==> src/rtl/display_scan_ctrl.sv <==
// Time-multiplexed scan controller for a 4-digit common-anode 7-segment display.
// Each digit slot starts with DEAD dark cycles; new values are taken only at frame boundaries or while off.
module display_scan_ctrl #(
   parameter int DIV  = 50000,
   parameter int DEAD = 500
) (
   input  logic        clk,
   input  logic        rst_n,
   input  logic        en,
   input  logic [15:0] digits,
   input  logic [3:0]  blank_mask,
   input  logic [3:0]  dp_mask,
   input  logic        upd_req,
   output logic        upd_ack,
   output logic        frame_tick,
   output logic [11:0] segs
);

   localparam int CW = (DIV > 1) ? $clog2(DIV) : 1;
   localparam logic [CW-1:0] DEAD_LAST = CW'(DEAD - 1);
   localparam logic [CW-1:0] ON_LAST   = CW'(DIV - DEAD - 1);

   localparam logic [1:0] S_OFF  = 2'd0;
   localparam logic [1:0] S_DEAD = 2'd1;
   localparam logic [1:0] S_ON   = 2'd2;

   logic [1:0]    state;
   logic [1:0]    idx;
   logic [CW-1:0] cnt;
   logic [15:0]   sh_digits;
   logic [3:0]    sh_blank;
   logic [3:0]    sh_dp;
   logic          boundary;
   logic          load;
   logic [3:0]    nib;

   function automatic logic [6:0] hex7(input logic [3:0] v);
      case (v)
         4'h0: hex7 = 7'h3F;
         4'h1: hex7 = 7'h06;
         4'h2: hex7 = 7'h5B;
         4'h3: hex7 = 7'h4F;
         4'h4: hex7 = 7'h66;
         4'h5: hex7 = 7'h6D;
         4'h6: hex7 = 7'h7D;
         4'h7: hex7 = 7'h07;
         4'h8: hex7 = 7'h7F;
         4'h9: hex7 = 7'h6F;
         4'hA: hex7 = 7'h77;
         4'hB: hex7 = 7'h7C;
         4'hC: hex7 = 7'h39;
         4'hD: hex7 = 7'h5E;
         4'hE: hex7 = 7'h79;
         default: hex7 = 7'h71;
      endcase
   endfunction

   // The last ON cycle of digit 3 closes the frame, whether or not en is still high.
   assign boundary = (state == S_ON) && (idx == 2'd3) && (cnt == ON_LAST);
   // While off, an ack in flight suppresses a reload so a held request is not acked twice in a row.
   assign load     = upd_req && (boundary || ((state == S_OFF) && !upd_ack));

   always_ff @(posedge clk) begin
      if (!rst_n) begin
         state      <= S_OFF;
         idx        <= 2'd0;
         cnt        <= '0;
         sh_digits  <= '0;
         sh_blank   <= '0;
         sh_dp      <= '0;
         upd_ack    <= 1'b0;
         frame_tick <= 1'b0;
      end else begin
         upd_ack    <= load;
         frame_tick <= boundary && en;
         if (load) begin
            sh_digits <= digits;
            sh_blank  <= blank_mask;
            sh_dp     <= dp_mask;
         end
         if (!en) begin
            state <= S_OFF;
            idx   <= 2'd0;
            cnt   <= '0;
         end else begin
            case (state)
               S_OFF: begin
                  state <= S_DEAD;
                  idx   <= 2'd0;
                  cnt   <= '0;
               end
               S_DEAD: begin
                  if (cnt == DEAD_LAST) begin
                     state <= S_ON;
                     cnt   <= '0;
                  end else begin
                     cnt <= cnt + 1'b1;
                  end
               end
               S_ON: begin
                  if (cnt == ON_LAST) begin
                     state <= S_DEAD;
                     cnt   <= '0;
                     idx   <= idx + 2'd1;
                  end else begin
                     cnt <= cnt + 1'b1;
                  end
               end
               default: begin
                  state <= S_OFF;
                  idx   <= 2'd0;
                  cnt   <= '0;
               end
            endcase
         end
      end
   end

   // Output decode looks only at registered state and shadows.
   always_comb begin
      segs = 12'hFFF;
      nib  = sh_digits[idx*4 +: 4];
      if ((state == S_ON) && !sh_blank[idx]) begin
         segs[6:0] = ~hex7(nib);
         segs[8]   = ~sh_dp[idx];
         case (idx)
            2'd0:    segs[7]  = 1'b0;
            2'd1:    segs[9]  = 1'b0;
            2'd2:    segs[10] = 1'b0;
            default: segs[11] = 1'b0;
         endcase
      end
   end

endmodule

==> config.mk <==
export PLATFORM = ihp-sg13g2
export DESIGN_NAME = display_scan_ctrl
export DESIGN_NICKNAME = d
export VERILOG_FILES = /design/src/rtl/display_scan_ctrl.sv
export SDC_FILE = /design/constraint.sdc
export NUM_CORES = 1
export LEC_CHECK = 0
export ABC_AREA = 1
export BUFFER_PORTS_ARGS = -buffer_cell sg13g2_buf_2
export CORE_MARGIN = 22
export CORE_UTILIZATION = 30
export CTS_BUF_LIST = sg13g2_buf_8 sg13g2_buf_16
export CTS_CLUSTER_DIAMETER = 30
export DETAILED_ROUTE_END_ITERATION = 16
export PLACE_DENSITY = 0.53
export SLEW_MARGIN = 40
export SYNTH_ARGS = -nofsm -noshare
export SYNTH_HDL_FRONTEND = slang
export SYNTH_SLANG_ARGS = --single-unit
==> constraint.sdc <==
create_clock -name clk -period 2.6 [get_ports clk]
set_input_delay 0.52 -clock clk [delete_from_list [all_inputs] [get_ports clk]]
set_output_delay 0.52 -clock clk [all_outputs]
set_load 0.01 [all_outputs]
==> metrics.yaml, run 1 <==
outcome:
  status: "complete, no violations"
logic_synthesis:
  synthCells: 316
  synth_area_per_cell_sq_um: 14.3
  synth_top_area_share: 0.498
  ys.warnings.count: 1
  yosys-top-cells-area: "dfrbpq_1 (50%), nor2_1 (12%), o21ai_1 (6.8%)"
  synth_seq_area_share: 0.498
  synth_area_sq_mm: 0.00453
  ys_types: 27
  synthFlopType: "dfrbpq_1"
  ys_ff_latch: 46
  yosysTopAreaCell: "dfrbpq_1"
routing:
  vias_per_cell: 5.28
  drc: 0
  wl_per_cell_microns: 20.5
  wirelength_microns: 8550
  drt-initial-drc-count: 68
  final_antenna_net_count: 0
  via_count: 2197
  drtPass1Iterations: 4
pwr:
  powerDensity_mw_per_mm2: 287
  vdd_drop_max_mv: 4.18
  p_leak_nw: 598
  finalPower_w: 0.00155
sta:
  max_slew_margin: 0.904
  final_hold_viol_count: 0
  worst_pin_slew_ps: 240
  worst_slack_ps: 602
  fanout_violations: 0
  fin_setup_tns_ps: 0
  setup_viol: 0
  worst_clock_skew_ps: 3.29
  clock.fmax_ghz: 0.501
  slew_violations: 0
  period_share: 0.768
  rsz0062_at_grt: "false"
  fin_crit_ps: 2000
cts:
  postCtsSetupRepairBufs: 0
  clkSlewWorstSetupHoldPaths_ps: 30
  postCtsHoldBufs: 0
  cts_resized: 0
  cts_sinks: 46
  cts_max_level: 3
  clock_path_buffers: 2
  clockRootBuffer: "buf_8"
  cts_tree: "built"
  cts_inserted_buffers: 9
  clkLatencyLatePin_ps: 170
setup_path:
  critPathKind: "reg2out"
  cpPeakStageDelay_ps: 200
  cpMostUsedCell: "inv_1"
  cp-end-kind: "output pin"
  cp_cell_sequence: "inv_1 -> nor2_2 -> inv_1 -> a21o_1 -> nor2b_1 -> inv_1 -> a21oi_1 -> inv_1 -> a21oi_1 -> o21ai_1 -> buf_2"
  cp-start-kind: "register"
  critPathArrivalTime_ps: 1480
  cp.required_ps: 2080
  cp_max_fo: 7
  slowest_stage: "dfrbpq_1"
placed_design:
  dpl_cell_area_sq_mm: 0.00518
  io_buffers: 41
  hpwl_microns: 6980
  post-place-ws_ps: 792
  gp_congestion: 0.502
worst_hold_path:
  hp-class: "reg2reg"
die:
  dieArea_sq_mm: 0.0278
  core-area_sq_mm: 0.0148
  die_h_microns: 167
  die_x_microns: 167
  row_count: 32
  start_util: 0.306
  io_pins: 42
  tapCellCount: 0
grt:
  globalRoute.totalOverflow: 0
  antenna_found_initial: 0
  track_usage: 0.0440
  grt_pass1_vias: 2356
  grt_pass1_wl_microns: 13900
  grt_max_degree: 9
cells_and_area:
  nets: 444
  multi_input_area_sq_mm: 0.00196
  final_core_util: 0.365
  fill_cells: 1008
  diodes: 0
  seqCellArea_sq_mm: 0.00225
  syn2layout_area_growth_pct: 19.4
  final_common_cell: "nor2_1"
  drive_gt1_frac: 0.163
  final_cell_mix: "nor2_1 (75), dfrbpq_1 (46), tiehi (46)"
  post-route-cell-area_sq_mm: 0.00541
run:
  maxCapViolCount: 0
==> state kept, by name (all words and copies together), names as in the netlist <==
register / count
sh_digits: 16
frame_tick: 1
state: 2
sh_blank: 4
upd_ack: 1
sh_dp: 4
idx: 2
cnt: 16
==> cell usage after synthesis, types with 3 or more instances <==
library cell,number
buf_1,4
inv_2,3
nand2_1,40
inv_1,29
nor2_2,8
nor2_1,75
buf_8,3
and2_1,4
nand4_1,3
o21ai_1,34
dfrbpq_1,46
nor3_2,3
nand2_2,3
nor4_1,4
nand2b_1,4
a22oi_1,4
a21oi_1,15
nand3_1,9
nor3_1,11
a21o_1,5
==> stage by stage <==
stage | hold slack [ps] | std cells
after CTS | 285 | 416
after floorplan | 258 | 361
final | 277 | 416
after global placement | 276 | 405
after global routing | 303 | 416
after detailed placement | 278 | 405
==> final timing paths <==
path | slack (ps) | start | endpoint | depth (start not counted)
min reg2reg | 280 | cnt[0] | cnt[0] | 1
max reg2reg | 920 | cnt[12] | sh_blank[1] | 9
min | 280 | cnt[0] | cnt[0] | 1
max | 600 | state[1] | segs[1] | 11
==> layout make-up <==
| cell class | instances | area share |
|---|---|---|
| flip-flops and latches | 46 | 0.417 |
| multi-input cells | 228 | 0.362 |
| repair buffers | 53 | 0.0849 |
| tie cells | 46 | 0.0617 |
| clock buffers | 9 | 0.0393 |
| inverters | 32 | 0.0332 |
| clock inverters | 2 | 0.00201 |
==> layer usage <==
metal,vias to the layer above,track usage,routed length (microns)
Metal2,951,0.0996,4110
Metal5,-,0,0
Metal4,0,0.000647,160
Metal3,32,0.0779,4280
Metal1,1214,-,-
==> cell families after synthesis <==
logic type | after synthesis | share of synthesized area
XOR/XNOR | 1 | 0.00321
buffers and inverters | 41 | 0.0681
other | 1 | 0.00160
flip-flops | 46 | 0.498
AO/OA/AOI/OAI | 58 | 0.122
AND/OR/NAND/NOR | 169 | 0.307
==> where the power goes <==
group | switching (W) | total, W | internal (W)
Sequential | 0.0000130 | 0.00101 | 0.000998
Combinational | 0.0000670 | 0.000107 | 0.0000396
Clock | 0.000178 | 0.000436 | 0.000257
==> critical path, delay by kind of cell, from the launching register on <==
family	cells	cell delay, ps
and+or+nand+nor	2	250
DFF	1	200
AOI/OAI and AO/OA	4	470
buffers and inverters	5	410
Power figures use the tool's default switching activity.
==> inputs of run 2 (changes only) <==
Settings changed: ABC_AREA 1 to 0, PLACE_DENSITY 0.53 to 0.52.
Clock period 2.6 ns to 2.05 ns, I/O delays scaled along.
==> run 2 against run 1 <==
Effect of this change:
- final cell count is 11% lower
- sequential power is 26% higher
- die area is 5.1% higher
- global-route usage is 0.33 points lower
==> metrics.yaml, run 2 <==
die:
  start_util: 0.306  # +0.000484
  core-area_sq_mm: 0.0158  # +6.8%
  die_h_microns: 171  # +2.5%
  dieArea_sq_mm: 0.0292  # +5.1%
  tapCellCount: 0  # unchanged
  row_count: 33  # +3.1%
  die_x_microns: 171  # +2.5%
  io_pins: 42  # unchanged
logic_synthesis:
  synth_top_area_share: 0.466  # -0.0323
  ys.warnings.count: 1  # unchanged
  synth_area_per_cell_sq_um: 17.8  # +24%
  yosys-top-cells-area: "dfrbpq_1 (47%), and2_1 (9.6%), mux2_1 (8.2%)"
  ys_ff_latch: 46  # unchanged
  synth_seq_area_share: 0.466  # -0.0323
  synth_area_sq_mm: 0.00484  # +6.9%
  synthFlopType: "dfrbpq_1"
  ys_types: 34  # +26%
  yosysMostFrequentCell: "and2_1"
  synthCells: 272  # -14%
  synth.top_cells.by_count: "and2_1 (51), dfrbpq_1 (46), mux2_1 (22)"
  yosysTopAreaCell: "dfrbpq_1"
sta:
  setup_viol: 0  # unchanged
  period_share: 0.910
  worst_clock_skew_ps: 1.91  # -1.38 ps
  clock.fmax_ghz: 0.536
  max_slew_margin: 0.860  # -0.0446
  fanout_violations: 0  # unchanged
  holdWs_ps: 343  # +66.8 ps
  fin_setup_tns_ps: 0  # unchanged
  final_hold_viol_count: 0  # unchanged
  worst_pin_slew_ps: 352  # +112 ps
  fin_crit_ps: 1870
  rsz0062_at_grt: "false"
  slew_violations: 0  # unchanged
  worst_slack_ps: 184  # -418 ps
pwr:
  combPwrFrac: 0.071  # +0.002
  p_leak_nw: 652  # +9.1%
  power.net_switching_w: 0.000299  # +16%
  p_int_w: 0.00166  # +28%
  seqPwrFrac: 0.648  # -0.003
  vdd_drop_max_mv: 5.59  # +34%
  clkPwrFrac: 0.281  # about the same
  powerDensity_mw_per_mm2: 341  # +19%
  switching_share: 0.153  # -0.0138
cells_and_area:
  drive_gt1_frac: 0.164  # +0.000959
  nets: 399  # -10%
  final_cell_mix: "and2_1 (51), dfrbpq_1 (46), tiehi (46)"
  largestRegisters: "cnt x16, sh_digits x16"
  finalNonFillerCells: 371  # -11%
  final_common_cell: "and2_1"
  diodes: 0  # unchanged
  post-route-cell-area_sq_mm: 0.00574  # +6.2%
  syn2layout_area_growth_pct: 18.6
cts:
  clock_path_buffers: 2  # unchanged
  postCtsHoldBufs: 0  # unchanged
  clockRootBuffer: "buf_8"
  cts_tree: "built"
  clkSlewWorstSetupHoldPaths_ps: 30  # about the same
  cts_inserted_buffers: 9  # unchanged
  cts_sinks: 46  # unchanged
  postCtsSetupRepairBufs: 0  # unchanged
  cts_max_level: 3  # unchanged
  clkLatencyLatePin_ps: 170  # about the same
  cts_resized: 0  # unchanged
grt:
  grtUsagemetal2: 0.0902  # -0.00940
  antenna_found_initial: 0  # unchanged
  globalRoute.totalOverflow: 0  # unchanged
  track_usage: 0.0407  # -0.00332
  grt_pass1_vias: 2179  # -7.5%
  grt_use_metal4: 0  # -0.000647
  top_usage_layer: "Metal2"
  grt_pass1_wl_microns: 13300  # -4.8%
  grt_max_degree: 9  # unchanged
  metal3_usage: 0.0740  # -0.00395
routing:
  wl_metal4_microns: 44  # -73%
  vias_per_cell: 5.35  # +1.4%
  metal2Wirelength_microns: 4160  # +1.4%
  wl_metal3_microns: 4030  # -5.7%
  drc: 0  # unchanged
  wirelength_microns: 8260  # -3.4%
  drt-initial-drc-count: 77  # +13%
  via_count: 1986  # -9.6%
  drtPass1Iterations: 4  # unchanged
  wl_per_cell_microns: 22.3  # +8.3%
  final_antenna_net_count: 0  # unchanged
setup_path:
  cp_cell_sequence: "mux4_1 -> nor2_1 -> nand2_1 -> or2_1 -> nand4_1 -> buf_2"
  cp-end-kind: "output pin"
  critPathKind: "reg2out"
  crit_buf_inv: 1  # -4
  cp_max_fo: 7  # unchanged
  critPathLaunch: "idx[0]"
  cp-start-kind: "register"
  r2r-start: "cnt[2]"
  cp.required_ps: 1640  # -440 ps
  critPathArrivalTime_ps: 1460  # -20 ps
  slowest_stage: "mux4_1"
  cpPeakStageDelay_ps: 380  # +180 ps
  path_delay_family: "simple AND/OR/NAND/NOR gates"
placed_design:
  gp_congestion: 0.509  # +1.3%
  dpl_cell_area_sq_mm: 0.00552  # +6.4%
  hpwl_microns: 6610  # -5.3%
  dp_cells: 360  # -11%
  io_buffers: 41  # unchanged
  post-place-ws_ps: 362  # -430 ps
run:
  maxCapViolCount: 0  # unchanged
outcome:
  status: "complete, no violations"
worst_hold_path:
  worstHoldStart: "cnt[13]"
  hp-class: "reg2reg"
[run 2: cell families (layout without fill, tap and decap cells)]
kind of cell,count (synthesis),count (layout),share of synthesized area
other cells,1,46,0.00150
compound gates,15,15,0.0311
buf+inv,19,73,0.0341
simple gates,142,142,0.269
mux,33,33,0.150
flops,46,46,0.466
xor+xnor,16,16,0.0480
[run 2: layer usage]
| metal | vias up | part of all wire |
|---|---|---|
| Metal1 | 1121 | - |
| Metal2 | 844 | 0.50 |
| Metal3 | 19 | 0.49 |
| Metal4 | 2 | 0.0053 |
| Metal5 | - | 0.0015 |
[run 2: area by class of cell]
class                      instances  area [sq um]
clock buffer                       9           212
tie                               46           334
timing repair buffer              57           488
multi-input combinational        206          2410
inverter                           5          27.2
sequential                        46          2250
clock inverter                     2          10.9
fill                            1022         10100
[run 2: power by group through the flow]
| stage | Combinational, W | Clock (W) | Sequential [W] |
|---|---|---|---|
| after floorplan | 0.000110 | 0 | 0.00128 |
| after global routing | 0.000155 | 0.000597 | 0.00127 |
| after global placement | 0.000139 | 0 | 0.00128 |
| after CTS | 0.000139 | 0.000568 | 0.00127 |
| after detailed placement | 0.000139 | 0 | 0.00128 |
| final | 0.000139 | 0.000550 | 0.00127 |
[run 2: worst paths after layout]
path              end  slack, ps  cells past startpoint
min           cnt[13]        340                      2
max           segs[3]        180                      6
min reg2reg   cnt[13]        340                      2
max reg2reg  sh_dp[1]        530                      6
[run 2: worst register-to-register path: stages, from the launching register on]
cell,delay [ps]
dfrbpq_1,210
or4_1,230
nor4_2,230
and2_1,180
a21oi_2,160
buf_1,220
mux2_2,180
[run 2: per-stage QoR]
stage,utilization,power (W)
floorplan,-,0.00139
global placement,0.349,0.00142
detailed placement,0.349,0.00142
CTS,0.363,0.00198
global route,0.363,0.00202
finish,0.363,0.00196
==> inputs of run 3 (changes only) <==
Settings changed: PLACE_DENSITY 0.52 to 0.45.
==> run 3 against run 2 <==
Effect of this change:
- flip-flop and latch count unchanged
- worst setup slack worse by 36 ps
- non-clock buffer count rose by 2
==> metrics.yaml, run 3 (synthesis gave the netlist of run 2 again) <==
outcome:
  status: "complete, no violations"
sta:
  rsz0062_at_grt: "false"
  worst_pin_slew_ps: 336  # -16.3 ps
  max_slew_margin: 0.866  # +0.00652
  setup_viol: 0  # unchanged
  period_share: 0.928  # +0.0177
  worst_clock_skew_ps: 2.12  # +0.214 ps
  final_hold_viol_count: 0  # unchanged
  worst_slack_ps: 147  # -36.3 ps
  fin_setup_tns_ps: 0  # unchanged
  slew_violations: 0  # unchanged
  fin_crit_ps: 1900  # +36.3 ps
  clock.fmax_ghz: 0.526  # -1.9%
  fanout_violations: 0  # unchanged
routing:
  drt-initial-drc-count: 38  # -51%
  drc: 0  # unchanged
  drtPass1Iterations: 3  # -1
  vias_per_cell: 5.34  # -0.34%
  wl_per_cell_microns: 23.0  # +3.6%
  wirelength_microns: 8600  # +4.1%
  via_count: 1990  # +0.20%
  final_antenna_net_count: 0  # unchanged
cts:
  postCtsHoldBufs: 0  # unchanged
  cts_resized: 0  # unchanged
  clock_path_buffers: 2  # unchanged
  cts_sinks: 46  # unchanged
  postCtsSetupRepairBufs: 0  # unchanged
  clkLatencyLatePin_ps: 170  # about the same
  cts_max_level: 3  # unchanged
  clkSlewWorstSetupHoldPaths_ps: 30  # about the same
  cts_tree: "built"
  cts_inserted_buffers: 9  # unchanged
  clockRootBuffer: "buf_8"
pwr:
  clkPwrFrac: 0.281  # about the same
  vdd_drop_max_mv: 3.73  # -33%
  combPwrFrac: 0.071  # about the same
  power.net_switching_w: 0.000300  # +0.50%
  seqPwrFrac: 0.648  # about the same
  p_int_w: 0.00166  # about the same
  p_leak_nw: 651  # -0.21%
  switching_share: 0.153  # +0.000594
  powerDensity_mw_per_mm2: 341  # -0.14%
setup_path:
  path_delay_family: "simple AND/OR/NAND/NOR gates"
  cp-end-kind: "output pin"
  cp_cell_sequence: "mux4_1 -> nor2_1 -> nand2_1 -> or2_1 -> nand4_1 -> buf_2"
  critPathLaunch: "idx[0]"
  r2r-start: "cnt[2]"
  critPathKind: "reg2out"
  critPathArrivalTime_ps: 1490  # +30 ps
  cp_max_fo: 8  # +1
  cpPeakStageDelay_ps: 390  # about the same
  slowest_stage: "mux4_1"
  cp.required_ps: 1640  # about the same
  cp-start-kind: "register"
  crit_buf_inv: 1  # unchanged
cells_and_area:
  drive_gt1_frac: 0.164  # -0.000882
  multi_input_area_sq_mm: 0.00241  # unchanged
  final_common_cell: "and2_1"
  syn2layout_area_growth_pct: 18.9
  fill_cells: 1025  # +0.29%
  finalNonFillerCells: 373  # +0.54%
  diodes: 0  # unchanged
  largestRegisters: "cnt x16, sh_digits x16"
  seqCellArea_sq_mm: 0.00225  # unchanged
  final_cell_mix: "and2_1 (51), dfrbpq_1 (46), tiehi (46)"
  nets: 401  # +0.50%
placed_design:
  io_buffers: 41  # unchanged
  dp_cells: 362  # +0.56%
  hpwl_microns: 6910  # +4.4%
  gp_congestion: 0.504  # -0.92%
  post-place-ws_ps: 337  # -25.2 ps
grt:
  antenna_found_initial: 0  # unchanged
  grt_max_degree: 9  # unchanged
  track_usage: 0.0429  # +0.00225
  grt_pass1_wl_microns: 13900  # +4.8%
  globalRoute.totalOverflow: 0  # unchanged
  grt_pass1_vias: 2233  # +2.5%
die:
  core-area_sq_mm: 0.0158  # unchanged
  tapCellCount: 0  # unchanged
  io_pins: 42  # unchanged
  dieArea_sq_mm: 0.0292  # unchanged
  die_x_microns: 171  # unchanged
  die_h_microns: 171  # unchanged
  row_count: 33  # unchanged
  start_util: 0.306  # unchanged
worst_hold_path:
  hp-class: "reg2reg"
  worstHoldStart: "cnt[8]"
run:
  maxCapViolCount: 0  # unchanged
## run 3: path summary, 6_finish.rpt
check	endpoint	slack, ps	cells past startpoint
max reg2reg	sh_digits[6]	490	6
min	cnt[8]	340	2
max	segs[3]	150	6
min reg2reg	cnt[8]	340	2
## run 3: worst register-to-register path: stages, from the launching register on
cell	delay, ps
dfrbpq_1	210
or4_1	230
nor4_2	250
and2_1	190
a21oi_2	160
buf_1	220
mux2_1	180
## run 3: stage by stage
step / hold WS (ps) / instance area [sq um] / total power, W / utilization
after detailed placement: 339 / 5530 / 0.00142 / 0.350
final: 344 / 5760 / 0.00196 / 0.364
after global placement: 335 / 5530 / 0.00142 / 0.350
after CTS: 348 / 5760 / 0.00198 / 0.364
after global routing: 378 / 5760 / 0.00203 / 0.364
after floorplan: 305 / 5170 / 0.00139 / -
## run 3: per-layer routing
| layer | vias to the layer above | GRT usage | wire length (microns) |
|---|---|---|---|
| Metal4 | 0 | 0 | 1 |
| Metal1 | 1126 | - | - |
| Metal5 | - | 0 | 0 |
| Metal2 | 862 | 0.0966 | 4260 |
| Metal3 | 2 | 0.0770 | 4340 |
## run 3: power groups by stage
stage | logic, W | registers (W) | clock network (W)
global route | 0.000157 | 0.00127 | 0.000604
CTS | 0.000141 | 0.00127 | 0.000572
finish | 0.000140 | 0.00127 | 0.000550
detailed placement | 0.000140 | 0.00128 | 0
floorplan | 0.000110 | 0.00128 | 0
global placement | 0.000139 | 0.00128 | 0
## run 3: final cells by class
type	instances	area share
clock inverters	2	0.00189
tie cells	46	0.0580
multi-input cells	206	0.420
flip-flops and latches	46	0.392
repair buffers	59	0.0873
clock buffers	9	0.0369
inverters	5	0.00473
